--- src/rtl/axi_pkg.sv ---
// -----------------------------------------------------------------------------
// axi_pkg
// Shared definitions for the register-access AXI initiator:
//   - reg_state_e : controller state encoding
//   - RESP_*      : AXI response codes carried on bresp/rresp
//   - AXI_SIZE_4B : burst size code for a 32-bit beat
//   - resp_is_err : any response other than OKAY is reported as an error
// -----------------------------------------------------------------------------
package axi_pkg;

  typedef enum logic [2:0] {
    IDLE,
    WR_AW_W,
    WR_B,
    RD_AR,
    RD_R,
    RSP
  } reg_state_e;

  localparam logic [1:0] RESP_OKAY   = 2'd0;
  localparam logic [1:0] RESP_EXOKAY = 2'd1;
  localparam logic [1:0] RESP_SLVERR = 2'd2;
  localparam logic [1:0] RESP_DECERR = 2'd3;

  localparam logic [2:0] AXI_SIZE_4B = 3'b010;

  function automatic logic resp_is_err(input logic [1:0] resp);
    return resp != RESP_OKAY;
  endfunction

endpackage

--- src/rtl/axi_ifc.sv ---
// -----------------------------------------------------------------------------
// axi_ifc
// Single-beat AXI4 subset with 32-bit address and data.
//   master modport : drives aw*/w*/ar* payload and valids, bready, rready
//   slave  modport : drives awready, wready, bresp/bvalid, arready,
//                    rdata/rresp/rvalid
// -----------------------------------------------------------------------------
interface axi_ifc;

  // write address
  logic [31:0] awaddr;
  logic [7:0]  awlen;
  logic [2:0]  awsize;
  logic        awvalid;
  logic        awready;
  // write data
  logic [31:0] wdata;
  logic [3:0]  wstrb;
  logic        wlast;
  logic        wvalid;
  logic        wready;
  // write response
  logic [1:0]  bresp;
  logic        bvalid;
  logic        bready;
  // read address
  logic [31:0] araddr;
  logic [7:0]  arlen;
  logic [2:0]  arsize;
  logic        arvalid;
  logic        arready;
  // read data
  logic [31:0] rdata;
  logic [1:0]  rresp;
  logic        rvalid;
  logic        rready;

  modport master (
    output awaddr, awlen, awsize, awvalid,
    input  awready,
    output wdata, wstrb, wlast, wvalid,
    input  wready,
    input  bresp, bvalid,
    output bready,
    output araddr, arlen, arsize, arvalid,
    input  arready,
    input  rdata, rresp, rvalid,
    output rready
  );

  modport slave (
    input  awaddr, awlen, awsize, awvalid,
    output awready,
    input  wdata, wstrb, wlast, wvalid,
    output wready,
    output bresp, bvalid,
    input  bready,
    input  araddr, arlen, arsize, arvalid,
    output arready,
    output rdata, rresp, rvalid,
    input  rready
  );

endinterface

--- src/rtl/axi_reg_master.sv ---
// -----------------------------------------------------------------------------
// axi_reg_master
// Turns a simple register command (index, read/write, data) into exactly one
// single-beat AXI transaction and returns the result as a response beat.
// Only one transaction is ever outstanding.
//
// Parameters
//   R_ADDR_WIDTH : width of the register index
//   BASE_ADDR    : byte address of register 0; register n is at BASE_ADDR+4n
// Ports
//   clk, rstn    : clock and synchronous active-low reset
//   m            : AXI initiator port
//   i_cmd_*      : command channel (valid/ready), o_cmd_ready high only in IDLE
//   o_rsp_*      : response channel (valid/ready); rdata is 0 for writes,
//                  resp is the captured bresp/rresp, err flags resp != OKAY
// -----------------------------------------------------------------------------
module axi_reg_master
  import axi_pkg::*;
#(
  parameter int unsigned R_ADDR_WIDTH = 2,
  parameter logic [31:0] BASE_ADDR    = 32'h0
) (
  input  logic                    clk,
  input  logic                    rstn,
  axi_ifc.master                  m,
  input  logic                    i_cmd_valid,
  output logic                    o_cmd_ready,
  input  logic                    i_cmd_write,
  input  logic [R_ADDR_WIDTH-1:0] i_cmd_reg,
  input  logic [31:0]             i_cmd_wdata,
  output logic                    o_rsp_valid,
  input  logic                    i_rsp_ready,
  output logic [31:0]             o_rsp_rdata,
  output logic [1:0]              o_rsp_resp,
  output logic                    o_rsp_err
);

  reg_state_e state;

  function automatic logic [31:0] reg_addr(input logic [R_ADDR_WIDTH-1:0] idx);
    return BASE_ADDR + 32'({idx, 2'b00});
  endfunction

  // Every access is one full-width beat.
  assign m.awlen  = 8'd0;
  assign m.awsize = AXI_SIZE_4B;
  assign m.wstrb  = 4'hF;
  assign m.wlast  = 1'b1;
  assign m.arlen  = 8'd0;
  assign m.arsize = AXI_SIZE_4B;

  // NOTE: synchronous reset -- rstn is only looked at on the rising clock
  // edge, so it is not in the sensitivity list.
  always_ff @(posedge clk) begin
    if (!rstn) begin
      state       <= IDLE;
      o_cmd_ready <= 1'b0;
      o_rsp_valid <= 1'b0;
      o_rsp_rdata <= '0;
      o_rsp_resp  <= RESP_OKAY;
      o_rsp_err   <= 1'b0;
      m.awaddr    <= '0;
      m.awvalid   <= 1'b0;
      m.wdata     <= '0;
      m.wvalid    <= 1'b0;
      m.bready    <= 1'b0;
      m.araddr    <= '0;
      m.arvalid   <= 1'b0;
      m.rready    <= 1'b0;
    end else begin
      // NOTE: non-blocking assignments throughout -- every branch reads the
      // pre-edge values of the valids, so the two write handshakes can be
      // evaluated independently in the same cycle.
      unique case (state)
        IDLE: begin
          if (i_cmd_valid && o_cmd_ready) begin
            o_cmd_ready <= 1'b0;
            if (i_cmd_write) begin
              m.awaddr  <= reg_addr(i_cmd_reg);
              m.wdata   <= i_cmd_wdata;
              m.awvalid <= 1'b1;
              m.wvalid  <= 1'b1;
              state     <= WR_AW_W;
            end else begin
              m.araddr  <= reg_addr(i_cmd_reg);
              m.arvalid <= 1'b1;
              state     <= RD_AR;
            end
          end else begin
            o_cmd_ready <= 1'b1;
          end
        end

        WR_AW_W: begin
          // Each channel retires on its own handshake; the state moves on
          // once neither channel still has a pending valid.
          if (m.awvalid && m.awready) m.awvalid <= 1'b0;
          if (m.wvalid && m.wready)   m.wvalid  <= 1'b0;
          if ((!m.awvalid || m.awready) && (!m.wvalid || m.wready)) begin
            m.bready <= 1'b1;
            state    <= WR_B;
          end
        end

        WR_B: begin
          if (m.bvalid) begin
            m.bready    <= 1'b0;
            o_rsp_valid <= 1'b1;
            o_rsp_rdata <= '0;
            o_rsp_resp  <= m.bresp;
            o_rsp_err   <= resp_is_err(m.bresp);
            state       <= RSP;
          end
        end

        RD_AR: begin
          if (m.arready) begin
            m.arvalid <= 1'b0;
            m.rready  <= 1'b1;
            state     <= RD_R;
          end
        end

        RD_R: begin
          // rlast is not needed: every read is a single beat.
          if (m.rvalid) begin
            m.rready    <= 1'b0;
            o_rsp_valid <= 1'b1;
            o_rsp_rdata <= m.rdata;
            o_rsp_resp  <= m.rresp;
            o_rsp_err   <= resp_is_err(m.rresp);
            state       <= RSP;
          end
        end

        RSP: begin
          if (i_rsp_ready) begin
            o_rsp_valid <= 1'b0;
            o_cmd_ready <= 1'b1;
            state       <= IDLE;
          end
        end

        default: state <= IDLE;
      endcase
    end
  end

endmodule

--- src/flat_wrapper.sv ---
// flat-port wrapper written by rule: the top's interface ports become plain ports
module axi_reg_master_flat import axi_pkg::*;
#(
  parameter int unsigned R_ADDR_WIDTH = 2,
  parameter logic [31:0] BASE_ADDR    = 32'h0
)
  (clk, rstn, i_cmd_valid, o_cmd_ready, i_cmd_write, i_cmd_reg, i_cmd_wdata, o_rsp_valid, i_rsp_ready, o_rsp_rdata, o_rsp_resp, o_rsp_err, m_awaddr, m_awlen, m_awsize, m_awvalid, m_awready, m_wdata, m_wstrb, m_wlast, m_wvalid, m_wready, m_bresp, m_bvalid, m_bready, m_araddr, m_arlen, m_arsize, m_arvalid, m_arready, m_rdata, m_rresp, m_rvalid, m_rready);
  axi_ifc m_i ();
  input  logic clk;
  input  logic rstn;
  input  logic i_cmd_valid;
  output logic o_cmd_ready;
  input  logic i_cmd_write;
  input  logic [R_ADDR_WIDTH-1:0] i_cmd_reg;
  input  logic [31:0] i_cmd_wdata;
  output logic o_rsp_valid;
  input  logic i_rsp_ready;
  output logic [31:0] o_rsp_rdata;
  output logic [1:0] o_rsp_resp;
  output logic o_rsp_err;
  output wire logic [$bits(m_i.awaddr)-1:0] m_awaddr;
  output wire logic [$bits(m_i.awlen)-1:0] m_awlen;
  output wire logic [$bits(m_i.awsize)-1:0] m_awsize;
  output wire logic [$bits(m_i.awvalid)-1:0] m_awvalid;
  input wire logic [$bits(m_i.awready)-1:0] m_awready;
  output wire logic [$bits(m_i.wdata)-1:0] m_wdata;
  output wire logic [$bits(m_i.wstrb)-1:0] m_wstrb;
  output wire logic [$bits(m_i.wlast)-1:0] m_wlast;
  output wire logic [$bits(m_i.wvalid)-1:0] m_wvalid;
  input wire logic [$bits(m_i.wready)-1:0] m_wready;
  input wire logic [$bits(m_i.bresp)-1:0] m_bresp;
  input wire logic [$bits(m_i.bvalid)-1:0] m_bvalid;
  output wire logic [$bits(m_i.bready)-1:0] m_bready;
  output wire logic [$bits(m_i.araddr)-1:0] m_araddr;
  output wire logic [$bits(m_i.arlen)-1:0] m_arlen;
  output wire logic [$bits(m_i.arsize)-1:0] m_arsize;
  output wire logic [$bits(m_i.arvalid)-1:0] m_arvalid;
  input wire logic [$bits(m_i.arready)-1:0] m_arready;
  input wire logic [$bits(m_i.rdata)-1:0] m_rdata;
  input wire logic [$bits(m_i.rresp)-1:0] m_rresp;
  input wire logic [$bits(m_i.rvalid)-1:0] m_rvalid;
  output wire logic [$bits(m_i.rready)-1:0] m_rready;
  assign m_awaddr = m_i.awaddr;
  assign m_awlen = m_i.awlen;
  assign m_awsize = m_i.awsize;
  assign m_awvalid = m_i.awvalid;
  assign m_i.awready = m_awready;
  assign m_wdata = m_i.wdata;
  assign m_wstrb = m_i.wstrb;
  assign m_wlast = m_i.wlast;
  assign m_wvalid = m_i.wvalid;
  assign m_i.wready = m_wready;
  assign m_i.bresp = m_bresp;
  assign m_i.bvalid = m_bvalid;
  assign m_bready = m_i.bready;
  assign m_araddr = m_i.araddr;
  assign m_arlen = m_i.arlen;
  assign m_arsize = m_i.arsize;
  assign m_arvalid = m_i.arvalid;
  assign m_i.arready = m_arready;
  assign m_i.rdata = m_rdata;
  assign m_i.rresp = m_rresp;
  assign m_i.rvalid = m_rvalid;
  assign m_rready = m_i.rready;
  axi_reg_master #(.R_ADDR_WIDTH(R_ADDR_WIDTH), .BASE_ADDR(BASE_ADDR)) u_core (.clk(clk), .rstn(rstn), .m(m_i), .i_cmd_valid(i_cmd_valid), .o_cmd_ready(o_cmd_ready), .i_cmd_write(i_cmd_write), .i_cmd_reg(i_cmd_reg), .i_cmd_wdata(i_cmd_wdata), .o_rsp_valid(o_rsp_valid), .i_rsp_ready(i_rsp_ready), .o_rsp_rdata(o_rsp_rdata), .o_rsp_resp(o_rsp_resp), .o_rsp_err(o_rsp_err));
endmodule
--- config.mk ---
export PLATFORM = ihp-sg13g2
export DESIGN_NAME = axi_reg_master_flat
export DESIGN_NICKNAME = d
export VERILOG_FILES = /design/src/rtl/axi_pkg.sv /design/src/rtl/axi_ifc.sv /design/src/rtl/axi_reg_master.sv /design/src/flat_wrapper.sv
export SDC_FILE = /design/constraint.sdc
export NUM_CORES = 1
export LEC_CHECK = 0
export ABC_AREA = 0
export ABC_CLOCK_PERIOD_IN_PS = 1100
export BUFFER_PORTS_ARGS = -buffer_cell sg13g2_buf_2
export CAP_MARGIN = 10
export CORE_MARGIN = 18
export CORE_UTILIZATION = 42
export DETAILED_ROUTE_END_ITERATION = 6
export PLACE_DENSITY = 0.75
export SKIP_LAST_GASP = 1
export SLEW_MARGIN = 5
export SYNTH_ARGS = -nofsm -noshare
export SYNTH_HDL_FRONTEND = slang
export SYNTH_SLANG_ARGS = --single-unit
--- constraint.sdc ---
create_clock -name clk -period 1.1 [get_ports clk]
set_input_delay 0.165 -clock clk [delete_from_list [all_inputs] [get_ports clk]]
set_output_delay 0.165 -clock clk [all_outputs]
set_load 0.01 [all_outputs]
Yosys cells after proc, flatten, opt, wreduce, memory -nomap -nowiden
Index checks and enable logic that the tools add are counted.

storage, ports and cells
  flip-flop bits (word level) = 81
  memories = 0
  output and inout port bits = 165
  bits of input ports = 80
  bits in latches = 0
  bits in read-only memories = 0
  memory bits (writable) = 0
  word-level logic and storage cells = 99

operators by class
  bitwise logic cells = 1
  shift-type cells = 0
  add/sub/neg operators = 0
  divide/modulo/power cells = 0
  mux-type cells = 40
  equal/unequal tests = 15
  multipliers = 0
  order comparisons = 0
  reduce and logical (&&, ||, !) cells = 29

operator list
  cell                  count
  $mux W32              2
  $pmux W32 S2          1
  $mux W1               18
  $mux W3               6
  $pmux W3 S6           1
  $reduce_and A4 Y1     4
  $reduce_bool A2 Y1    8
  $reduce_and A3 Y1     5
  $pmux W1 S2           7
  $ne A2 B2 Y1 const B  6
  $ne A2 B1 Y1 const B  4
  $eq A3 B2 Y1 const B  2
  $eq A3 B3 Y1 const B  2
  $mux W2               3
  $reduce_and A6 Y1     1
  $logic_and A1 B1 Y1   4
  $pmux W2 S2           1
  $eq A3 B1 Y1 const B  1
  $logic_not A3 Y1      1
  $pmux W1 S3           1
  $reduce_bool A3 Y1    1
  $logic_not A1 Y1      2
  $logic_or A1 B1 Y1    2
  $reduce_and A2 Y1     1
  $not A1 Y1            1

Longest topological paths before layout
Gate-level depths: netlist of run 1.

  depth after elaboration = 5
  depth in mapped cells = 9
  depth with buffers taken out = 5

Least setup slack after synthesis of run 1
Ideal clock, no wire load.

  kind = register to register
  start = reg u_core.state[2]
  end = reg u_core.o_rsp_rdata[0]
  slack = 63 ps
  required time = 978 ps
  buffers on the path = 2
  arrival time = 915 ps
  cell stages (with the launch flop) = 7
  setup time = 122 ps
  clock period less this slack = 1037 ps
  path through = dfrbpq_1 > buf_16 > inv_8 > nor4_2 > buf_8 > a22oi_1 > nor2_1

between the ends
  word-level cells in the longest chain between the ends = 3
  elaborated cells between the ends (all ways) = 7
  classes of those cells = 4 x eq/ne; 1 x mux; 2 x reduce/logical

RTL lines
  item                                                                 line                   source
  from (decl)                                                          axi_reg_master.sv:38   reg_state_e state;
  from (signal assigned)                                               axi_reg_master.sv:56   state <= IDLE;
  from (signal assigned)                                               axi_reg_master.sv:83   state <= WR_AW_W;
  from (signal assigned)                                               axi_reg_master.sv:87   state <= RD_AR;
  $eq A3 B3 Y1 / $eq A3 B2 Y1 (equally long branches)                  axi_reg_master.sv:74   unique case (state)
  $ne A2 B2 Y1 (no line) / $reduce_bool A2 Y1 (equally long branches)  -
  $reduce_and A3 Y1 (no line)                                          -
  to (signal assigned)                                                 axi_reg_master.sv:129  o_rsp_rdata <= m.rdata;
  to (decl)                                                            axi_reg_master.sv:33   output logic [31:0] o_rsp_rdata,

Several ways; a longest one is shown, not always the timed one.
A chain may end at the register's enable or synchronous reset.

Worst setup path in the final report of run 1
  start = reg u_core.state[2]
  end = reg u_core.o_rsp_rdata[23]

Same word-level chain as after synthesis.

==> results of run 1 <==
[placed cells by master (no fill, tap or decap), types with 2 or more instances in the layout]
cell and instances:
buf_16 5, buf_1 33, nand3_1 3, o21ai_1 7, a22oi_1 33, tielo 80, buf_8 34, nor2b_2 2
inv_1 22, a21oi_1 26, dfrbpq_2 3, and2_1 4, dlygate4sd3_1 28, nand2_1 22, dfrbpq_1 78, nand2_2 17
a21oi_2 14, tiehi 88, buf_2 166, buf_4 5, nor3_1 8, nor2_1 40, nor2_2 3, nor2b_1 3
nor4_1 2, nand2b_1 38, mux2_1 6
[cells by family after synthesis]
logic type | count (synthesis)
compound gates | 81
buf+inv | 122
flops | 81
mux | 6
other cells | 2
simple gates | 151
[sequential cells by signal (all words and copies together), names as in the netlist]
name,flops
u_core.m.wdata,32
u_core.m.awvalid,1
u_core.m.rready,1
u_core.o_rsp_resp,2
u_core.o_cmd_ready,1
u_core.state,3
u_core.o_rsp_rdata,32
u_core.m.araddr,2
u_core.m.bready,1
u_core.m.awaddr,2
u_core.m.arvalid,1
u_core.o_rsp_valid,1
u_core.m.wvalid,1
u_core.o_rsp_err,1
[how the worst min path moves through the flow]
stage                                from                     end  slack [ps]  cells past startpoint
after global placement    u_core.m.bready         u_core.m.bready         270                      2
after floorplan                      rstn         u_core.m.bready         250                      2
after CTS                 i_cmd_wdata[22]      u_core.m.wdata[22]         0.3                      3
after global routing          m_rdata[28]  u_core.o_rsp_rdata[28]        -0.9                      3
after detailed placement  u_core.m.bready         u_core.m.bready         280                      2
final                      i_cmd_wdata[6]       u_core.m.wdata[6]          10                      3
[critical path, delay by kind of cell, from the launching register on]
kind	cells	cell delay [ps]
AND/OR/NAND/NOR	2	200
flip-flops	1	220
buffers and inverters	3	350
AO/OA/AOI/OAI	2	210
[stage by stage]
stage	instances	instance area [um2]
2_1_floorplan	609	8550
3_3_place_gp	710	9460
3_5_place_dp	712	9470
4_1_cts	762	10300
5_1_grt	781	11000
6_report	781	11000
[where the power goes]
| part | switching (mW) | internal [mW] | total, mW |
|---|---|---|---|
| Sequential | 0.137 | 4.42 | 4.56 |
| Combinational | 1.05 | 1.20 | 2.25 |
| Clock | 0.817 | 1.14 | 1.95 |
| Total | 2.00 | 6.76 | 8.76 |
[cell type report]
cell class | count | area, um2 | share of cell area
repair buffers | 254 | 2910 | 0.266
flip-flops and latches | 81 | 3970 | 0.362
clock buffers | 17 | 392 | 0.0357
tie cells | 168 | 1220 | 0.111
multi-input cells | 238 | 2330 | 0.212
clock inverters | 15 | 81.6 | 0.00745
inverters | 8 | 56.2 | 0.00513
[layer usage]
layer   wire length, um  vias to the layer above  GRT usage
Metal1                -                     1942          -
Metal2            10500                     1598      0.209
Metal3             8440                       71      0.135
Metal4              433                        0   0.000807
Metal5                0                        -          0
[repair_timing]
item	4_1_cts	5_1_grt
pin swaps	1	35
resized for setup	5	67
hold buffers	17	11
setup buffers	1	10
endpoints found under the setup margin	44	69
endpoints found under the hold margin	17	11
==> metrics.yaml, run 1 <==
outcome:
  status: "finished, violations left"
  violations: "fanout limit, setup timing"
synthesis:
  synth_cell_type_count: 33
  synthSimpleGateAreaFrac: 0.173
  synthesis.area_mm2: 0.00734
  synth_comb_area_leader: "simple AND/OR/NAND/NOR gates"
  synth_compound_area_frac: 0.109
  ys_seq_area_frac: 0.541
  synth_commonest_cells: "buf_1 (95), dfrbpq_1 (81), nor2_1 (41)"
  synth_seq_cells: 81
  synth_most_common_cell: "buf_1"
  syn_inst: 443
  synthTopCellsByArea: "dfrbpq_1 (54%), buf_1 (9.4%), a21oi_1 (4.9%), a22oi_1 (4.9%), nand2b_1 (4.7%)"
  synthXorXnorAreaFrac: 0
  synthMuxAreaShare: 0.0148
  syn_avg_cell_area_um2: 16.6
  synth_top_flop_cell: "dfrbpq_1"
  yosys.area.top_type: "dfrbpq_1"
  yosys_warnings: 1
  synth_top_area_frac: 0.541
power_and_ir_drop:
  leakagePower_nw: 456
  totalPowerFinal_mw: 8.76
  power_density_mw_per_mm2: 799
  ir_drop_uv: 8860
worst_setup_path:
  worst-setup-path-type: "reg2reg"
  r2r_cells: 7
  startpoint: "u_core.state[2]"
  end_kind: "flip-flop"
  worstPathArrival_ps: 1320
  regToRegSetupSlack_ps: -20
  endpoint: "u_core.o_rsp_rdata[23]"
  reg2reg_from: "u_core.state[2]"
  cp_cell_sequence: "buf_2, a22oi_1, nand3_1, buf_4, buf_2, a22oi_1, nor2_1"
  crit_fanout: 7
  crit_required_ps: 1310
  r2r-end: "u_core.o_rsp_rdata[23]"
  crit_path_start_kind: "flip-flop"
  max_stage_delay_ps: 220
  crit_slowest_cell: "dfrbpq_2"
run:
  drv_cap: 0
sta:
  finalSetupViolCount: 1
  tightest_slew_ps: 207
  min_period_ps: 1120
  fin_setup_tns_ps: -15.4
  drv_fanout: 1
  post-route-period-util: 1.01
  finClkSkew_ps: 5.61
  timing.final.ws_setup_ps: -15.4
  rsz0062_at_grt: "true"
  relSlewSlack: 0.917
  max_freq_ghz: 0.897
  hold_viol: 0
  fin_hold_ws_ps: 13.2
  timing.final.max_slew_violations: 0
die:
  die_h_um: 168
  fp-row-count: 34
  core-area_mm2: 0.0169
  die_x_um: 168
  ios: 245
  die_area_mm2: 0.0283
  start_util: 0.434
  tapcell.inserted: 0
grt:
  grt_first_pass_wirelength_um: 26500
  track_usage: 0.0841
  antenna_found_initial: 0
  first_global_vias: 3751
  grt_max_degree: 17
  grt_overflow: 0
hold_path:
  hold_path.class: "in2reg"
drt:
  wirelength_um: 19400
  vias_per_cell: 4.62
  route.detailed.drc: 0
  drt_first_pass_iters: 4
  avgRoutedWirePerCell_um: 24.8
  vias: 3611
  ant_nets: 0
  drt_iter0_drc: 155
clock_network:
  cts_buffer_depth: 2
  cts_made_buffers: 17
  cts.sinks: 81
  cts_tree: "done"
  cts_max_level: 4
  root_buffer: "buf_4"
  clk_pin_slew_worst_paths_ps: 40
  clk_latency_ps: 330
place:
  place_ws_ps: -81.3
  gp_congestion: 0.585
  post-dp-hpwl_um: 15000
  io_buffers: 157
cells_and_area:
  area_growth_pct: 49.3
  layout-drive-gt1-share: 0.324
  diodes: 0
  fillCellCount: 828
  final_nets: 848
  utilization: 0.649
(Power assumes the default switching activity.)
==> run 2: changes to the inputs <==
- PLACE_DENSITY: 0.75 -> 0.9
==> run 2 against run 1 <==
The flow still finishes with violations (fanout limit, setup timing). Critical endpoint is now u_core.m.wdata[19]. Highest routed layer is now Metal5. Critical path type unchanged. Non-clock buffer count grew 3. Global-route usage grew 0.66 points. Final cell count up 0.38%. Critical path depth did not move. First-iteration DRC count is 53% higher. Largest cell class unchanged. Sequential power barely moved. Register-to-register slack hardly changed. Die area is the same.
==> metrics.yaml, run 2 (same netlist as run 1, synthesis figures left out) <==
outcome:
  status: "finished, violations left"
  violations: "fanout limit, setup timing"
sta:
  relSlewSlack: 0.917  # about the same
  tightest_slew_ps: 209  # +1.60 ps
  timing.final.ws_setup_ps: -16.7  # -1.27 ps
  hold_viol: 0  # unchanged
  min_period_ps: 1120  # +1.27 ps
  drv_fanout: 1  # unchanged
  finalSetupViolCount: 5  # +4
  fin_hold_ws_ps: 27.5  # +14.2 ps
  timing.final.max_slew_violations: 0  # unchanged
  fin_setup_tns_ps: -55.8  # -40.4 ps
  post-route-period-util: 1.02  # +0.00116
  rsz0062_at_grt: "true"
  max_freq_ghz: 0.895  # -0.11%
  finClkSkew_ps: 4.43  # -1.19 ps
clock_network:
  root_buffer: "buf_4"
  cts_made_buffers: 17  # unchanged
  cts_tree: "done"
  cts.sinks: 81  # unchanged
  cts_max_level: 4  # unchanged
  clk_latency_ps: 330  # about the same
  cts_buffer_depth: 2  # unchanged
  clk_pin_slew_worst_paths_ps: 30  # about the same
worst_setup_path:
  crit_slowest_cell: "dfrbpq_2"
  regToRegSetupSlack_ps: -20  # about the same
  r2r_cells: 7  # unchanged
  crit_path_start_kind: "flip-flop"
  cp_cell_sequence: "nor2_2, and3_1, and2_2, buf_8, buf_8, nand2_1, a21oi_1"
  crit_required_ps: 1290  # -20 ps
  max_stage_delay_ps: 220  # about the same
  end_kind: "flip-flop"
  reg2reg_from: "u_core.state[2]"
  worst-setup-path-type: "reg2reg"
  cp_common_cell: "buf_8"
  r2r-end: "u_core.m.wdata[19]"
  worstPathArrival_ps: 1300  # -20 ps
  crit_fanout: 8  # +1
cells_and_area:
  layout-drive-gt1-share: 0.284  # -0.0395
  final_cells: 784  # +0.38%
  layout_commonest_cell: "buf_2"
  reg_top3: "u_core.m.wdata (32), u_core.o_rsp_rdata (32), u_core.state (3)"
  final_cell_mix: "buf_2 (169), tiehi (88), tielo (80)"
  final_nets: 851  # +0.35%
  area_growth_pct: 45.7
  diodes: 0  # unchanged
hold_path:
  min_path_cells: 3  # unchanged
  hold_end: "u_core.m.wdata[5]"
  worstHoldStart: "i_cmd_wdata[5]"
  hold_path.class: "in2reg"
die:
  core-area_mm2: 0.0169  # unchanged
  tapcell.inserted: 0  # unchanged
  die_area_mm2: 0.0283  # unchanged
  die_x_um: 168  # unchanged
  start_util: 0.434  # unchanged
  ios: 245  # unchanged
  die_h_um: 168  # unchanged
  fp-row-count: 34  # unchanged
drt:
  vias: 3746  # +3.7%
  drt_iter0_drc: 237  # +53%
  wirelength_um: 20900  # +7.7%
  drt_first_pass_iters: 4  # unchanged
  ant_nets: 0  # unchanged
  avgRoutedWirePerCell_um: 26.6  # +7.3%
  route.detailed.drc: 0  # unchanged
  wl_metal4_um: 546  # +26%
  wl_metal2_um: 11000  # +5.2%
  vias_per_cell: 4.78  # +3.3%
  metal3_length_um: 9270  # +9.9%
grt:
  first_global_vias: 3807  # +1.5%
  antenna_found_initial: 0  # unchanged
  track_usage: 0.0907  # +0.00662
  grt_overflow: 0  # unchanged
  grt_max_degree: 17  # unchanged
  grt_first_pass_wirelength_um: 28400  # +7.1%
place:
  gp_congestion: 0.589  # +0.75%
  place_ws_ps: -67.1  # +14.2 ps
  place_inst: 706  # -0.84%
  io_buffers: 157  # unchanged
  post-dp-hpwl_um: 15000  # -0.34%
power_and_ir_drop:
  ir_drop_uv: 9600  # +8.3%
  totalPowerFinal_mw: 8.60  # -1.9%
  power_density_mw_per_mm2: 804  # +0.58%
  leakagePower_nw: 472  # +3.3%
run:
  drv_cap: 0  # unchanged
run 2: repair_timing:
action / 4_1_cts / 5_1_grt
setup buffers: 0 / 12
endpoints found under the setup margin: 50 / 56
pin swaps: 0 / 10
hold buffers: 22 / 12
hold endpoints to repair: 22 / 12
resized for setup: 5 / 26
run 2: power breakdown:
group | internal, mW | switching, mW
combinational | 1.03 | 1.02
sequential | 4.42 | 0.145
clock | 1.14 | 0.833
total | 6.60 | 2.00
run 2: worst max path at each step:
stage | start | end | slack (ps) | depth (start not counted)
after CTS | u_core.state[1] | u_core.state[1] | -20 | 6
after floorplan | u_core.state[2] | u_core.o_rsp_rdata[0] | 60 | 6
after global placement | u_core.state[1] | u_core.state[1] | -30 | 6
final | u_core.state[2] | u_core.m.wdata[19] | -20 | 7
after global routing | u_core.state[1] | u_core.o_rsp_rdata[29] | -70 | 7
after detailed placement | u_core.state[1] | u_core.state[1] | -70 | 6
run 2: area by class of cell:
cell class,instances,area (um2)
clock buffer,17,392
clock inverter,15,81.6
fill,818,6210
inverter,8,56.2
multi-input combinational,238,2230
sequential,81,3970
tie,168,1220
timing repair buffer,257,2740
run 2: layer usage:
layer	track usage	share of wire	vias to the layer above
Metal5	0	0.00019	-
Metal4	0.00420	0.026	2
Metal3	0.145	0.44	77
Metal2	0.224	0.53	1712
Metal1	-	-	1955
run 2: critical path, delay by kind of cell (launching register included):
kind / cells / cell delay [ps]
AO/OA/AOI/OAI: 1 / 110
buffers and inverters: 2 / 200
flip-flops: 1 / 220
AND/OR/NAND/NOR: 4 / 430
run 2: through the flow:
step            util  cell area [um2]
6_report       0.633            10700
5_1_grt        0.633            10700
4_1_cts        0.606            10200
3_5_place_dp   0.556             9400
3_3_place_gp   0.556             9400
2_1_floorplan      -             8550
==> run 3: changes to the inputs <==
- CELL_PAD_IN_SITES_DETAIL_PLACEMENT: default -> 1
- CELL_PAD_IN_SITES_GLOBAL_PLACEMENT: default -> 2
- CORE_UTILIZATION: 42 -> 25
==> run 3 against run 2 <==
The flow still finishes with violations (fanout limit, setup timing). Routed wire length down 7.2%. Global-route usage down 3.2 points. Total power up 21%. Die area up 52%. Hold slack better by 7.8 ps. Clock power up 64%. Cell area up 1.7%. Count of clock-buffer cells in the layout unchanged. Final cell count down 3.2%. First-iteration DRC count down 60%. Critical path depth up 2. Setup slack better by 8.1 ps. Critical endpoint is now u_core.o_rsp_rdata[29].
==> metrics.yaml, run 3 (same netlist as run 1, synthesis figures left out) <==
outcome:
  status: "finished, violations left"
  violations: "fanout limit, setup timing"
power_and_ir_drop:
  p_sw_mw: 2.25  # +13%
  ir_drop_uv: 12900  # +34%
  intPower_mw: 8.17  # +24%
  leakagePower_nw: 1130  # +140%
  power_density_mw_per_mm2: 958  # +19%
  seq_power_share: 0.438  # -0.094
  combPwrFrac: 0.252  # +0.013
  totalPowerFinal_mw: 10.4  # +21%
  p_clk_frac: 0.310  # +0.081
  switching_share: 0.216  # -0.0166
clock_network:
  cts_max_level: 4  # unchanged
  cts_buffer_depth: 2  # unchanged
  root_buffer: "buf_8"
  cts_made_buffers: 17  # unchanged
  cts_tree: "done"
  clk_pin_slew_worst_paths_ps: 30  # about the same
  clk_latency_ps: 290  # -40 ps
  cts.sinks: 81  # unchanged
  hold_buffers: 0  # -100%
sta:
  finClkSkew_ps: 2.39  # -2.04 ps
  relSlewSlack: 0.917  # about the same
  timing.final.ws_setup_ps: -8.62  # +8.09 ps
  finalSetupViolCount: 3  # -2
  hold_viol: 0  # unchanged
  post-route-period-util: 1.01  # -0.00735
  rsz0062_at_grt: "true"
  drv_fanout: 1  # unchanged
  tightest_slew_ps: 209  # -0.0346 ps
  max_freq_ghz: 0.902  # +0.73%
  timing.final.max_slew_violations: 0  # unchanged
  min_period_ps: 1110  # -8.09 ps
place:
  place_ws_ps: -123  # -55.9 ps
  io_buffers: 157  # unchanged
  post-dp-hpwl_um: 15900  # +5.9%
  place_inst: 714  # +1.1%
  dpl-instance-area_mm2: 0.00953  # +1.4%
  gp_congestion: 0.557  # -5.5%
grt:
  first_global_vias: 3727  # -2.1%
  antenna_found_initial: 0  # unchanged
  grt_overflow: 0  # unchanged
  grt_first_pass_wirelength_um: 27700  # -2.4%
  track_usage: 0.0584  # -0.0324
  grt_max_degree: 17  # unchanged
die:
  die_area_mm2: 0.0430  # +52%
  tapcell.inserted: 0  # unchanged
  die_x_um: 207  # +23%
  fp-row-count: 45  # +32%
  start_util: 0.253  # -0.182
  core-area_mm2: 0.0291  # +72%
  die_h_um: 207  # +23%
  ios: 245  # unchanged
cells_and_area:
  layout-drive-gt1-share: 0.311  # +0.0265
  final_cell_mix: "buf_2 (170), tiehi (88), tielo (80)"
  reg_top3: "u_core.m.wdata (32), u_core.o_rsp_rdata (32), u_core.state (3)"
  utilization: 0.374  # -0.258
  diodes: 0  # unchanged
  area_growth_pct: 48.2
  layout_commonest_cell: "buf_2"
  final_cells: 759  # -3.2%
  final_nets: 826  # -2.9%
  design_area_mm2: 0.0109  # +1.7%
hold_path:
  hold_path.class: "in2reg"
drt:
  drt_iter0_drc: 94  # -60%
  vias: 3377  # -9.9%
  drt_first_pass_iters: 4  # unchanged
  wirelength_um: 19400  # -7.2%
  ant_nets: 0  # unchanged
  vias_per_cell: 4.45  # -6.9%
  avgRoutedWirePerCell_um: 25.5  # -4.1%
  route.detailed.drc: 0  # unchanged
worst_setup_path:
  crit_required_ps: 1280  # about the same
  crit_fanout: 8  # unchanged
  crit_path_start_kind: "flip-flop"
  worstPathArrival_ps: 1280  # -20 ps
  end_kind: "flip-flop"
  worst-setup-path-type: "reg2reg"
run:
  drv_cap: 0  # unchanged
run 3: cell count changes in the layout (fill, tap and decap cells not counted), moves of 3 or more:
cell           delta
a21oi_1           +4
a21oi_2           -4
buf_1             -3
buf_16           +23
buf_8            -13
dlygate4sd3_1    -34
nor3_1            -3
nor3_2            +3
run 3: path summary, 6_finish.rpt:
check	startpoint	end	slack [ps]	depth (start not counted)
setup / recovery	u_core.state[1]	u_core.o_rsp_rdata[29]	-9	9
hold / removal	i_cmd_wdata[27]	u_core.m.wdata[27]	40	3
setup reg to reg	u_core.state[1]	u_core.o_rsp_rdata[29]	-9	9
hold reg to reg	u_core.o_rsp_valid	u_core.o_rsp_valid	290	2
run 3: final cells by class:
| type | count | area [um2] |
|---|---|---|
| clock buffers | 17 | 749 |
| clock inverters | 15 | 81.6 |
| fillers | 2123 | 18200 |
| inverters | 8 | 58.1 |
| multi-input cells | 238 | 2230 |
| flip-flops and latches | 81 | 3980 |
| tie cells | 168 | 1220 |
| repair buffers | 232 | 2570 |
run 3: what timing repair did:
action | in CTS | in global routing
pin swaps | 2 | 48
setup buffers | 5 | 10
resized for setup | 10 | 44
endpoints found under the setup margin | 55 | 65
run 3: per-layer routing:
metal | part of all wire | GRT usage | up-vias | wire length [um]
Metal1 | - | - | 1900 | -
Metal2 | 0.55 | 0.142 | 1458 | 10600
Metal3 | 0.44 | 0.0949 | 19 | 8580
Metal4 | 0.0084 | 0.00125 | 0 | 163
Metal5 | 0 | 0 | - | 0
run 3: per-stage QoR:
| step | setup TNS (ps) | hold WS, ps |
|---|---|---|
| 3_5_place_dp | -2670 | 284 |
| 5_1_grt | -1800 | 11.0 |
| 4_1_cts | -68.7 | 14.9 |
| 2_1_floorplan | 0 | 251 |
| 6_report | -18.9 | 35.2 |
| 3_3_place_gp | -1650 | 279 |
run 3: critical path: stages (launching register included):
cell and delay, ps:
dfrbpq_2 230, buf_1 100, nor2_2 40, a22oi_1 90
nand3_1 110, buf_4 110, buf_16 90, buf_16 80
a22oi_1 90, nor2_1 60
run 3: power groups by stage:
| stage | sequential [mW] | combinational (mW) | clock, mW |
|---|---|---|---|
| 2_1_floorplan | 4.61 | 1.27 | 0 |
| 3_3_place_gp | 4.58 | 1.76 | 0 |
| 3_5_place_dp | 4.59 | 1.78 | 0 |
| 4_1_cts | 4.56 | 1.86 | 3.32 |
| 5_1_grt | 4.60 | 2.83 | 3.45 |
| 6_report | 4.57 | 2.62 | 3.23 |
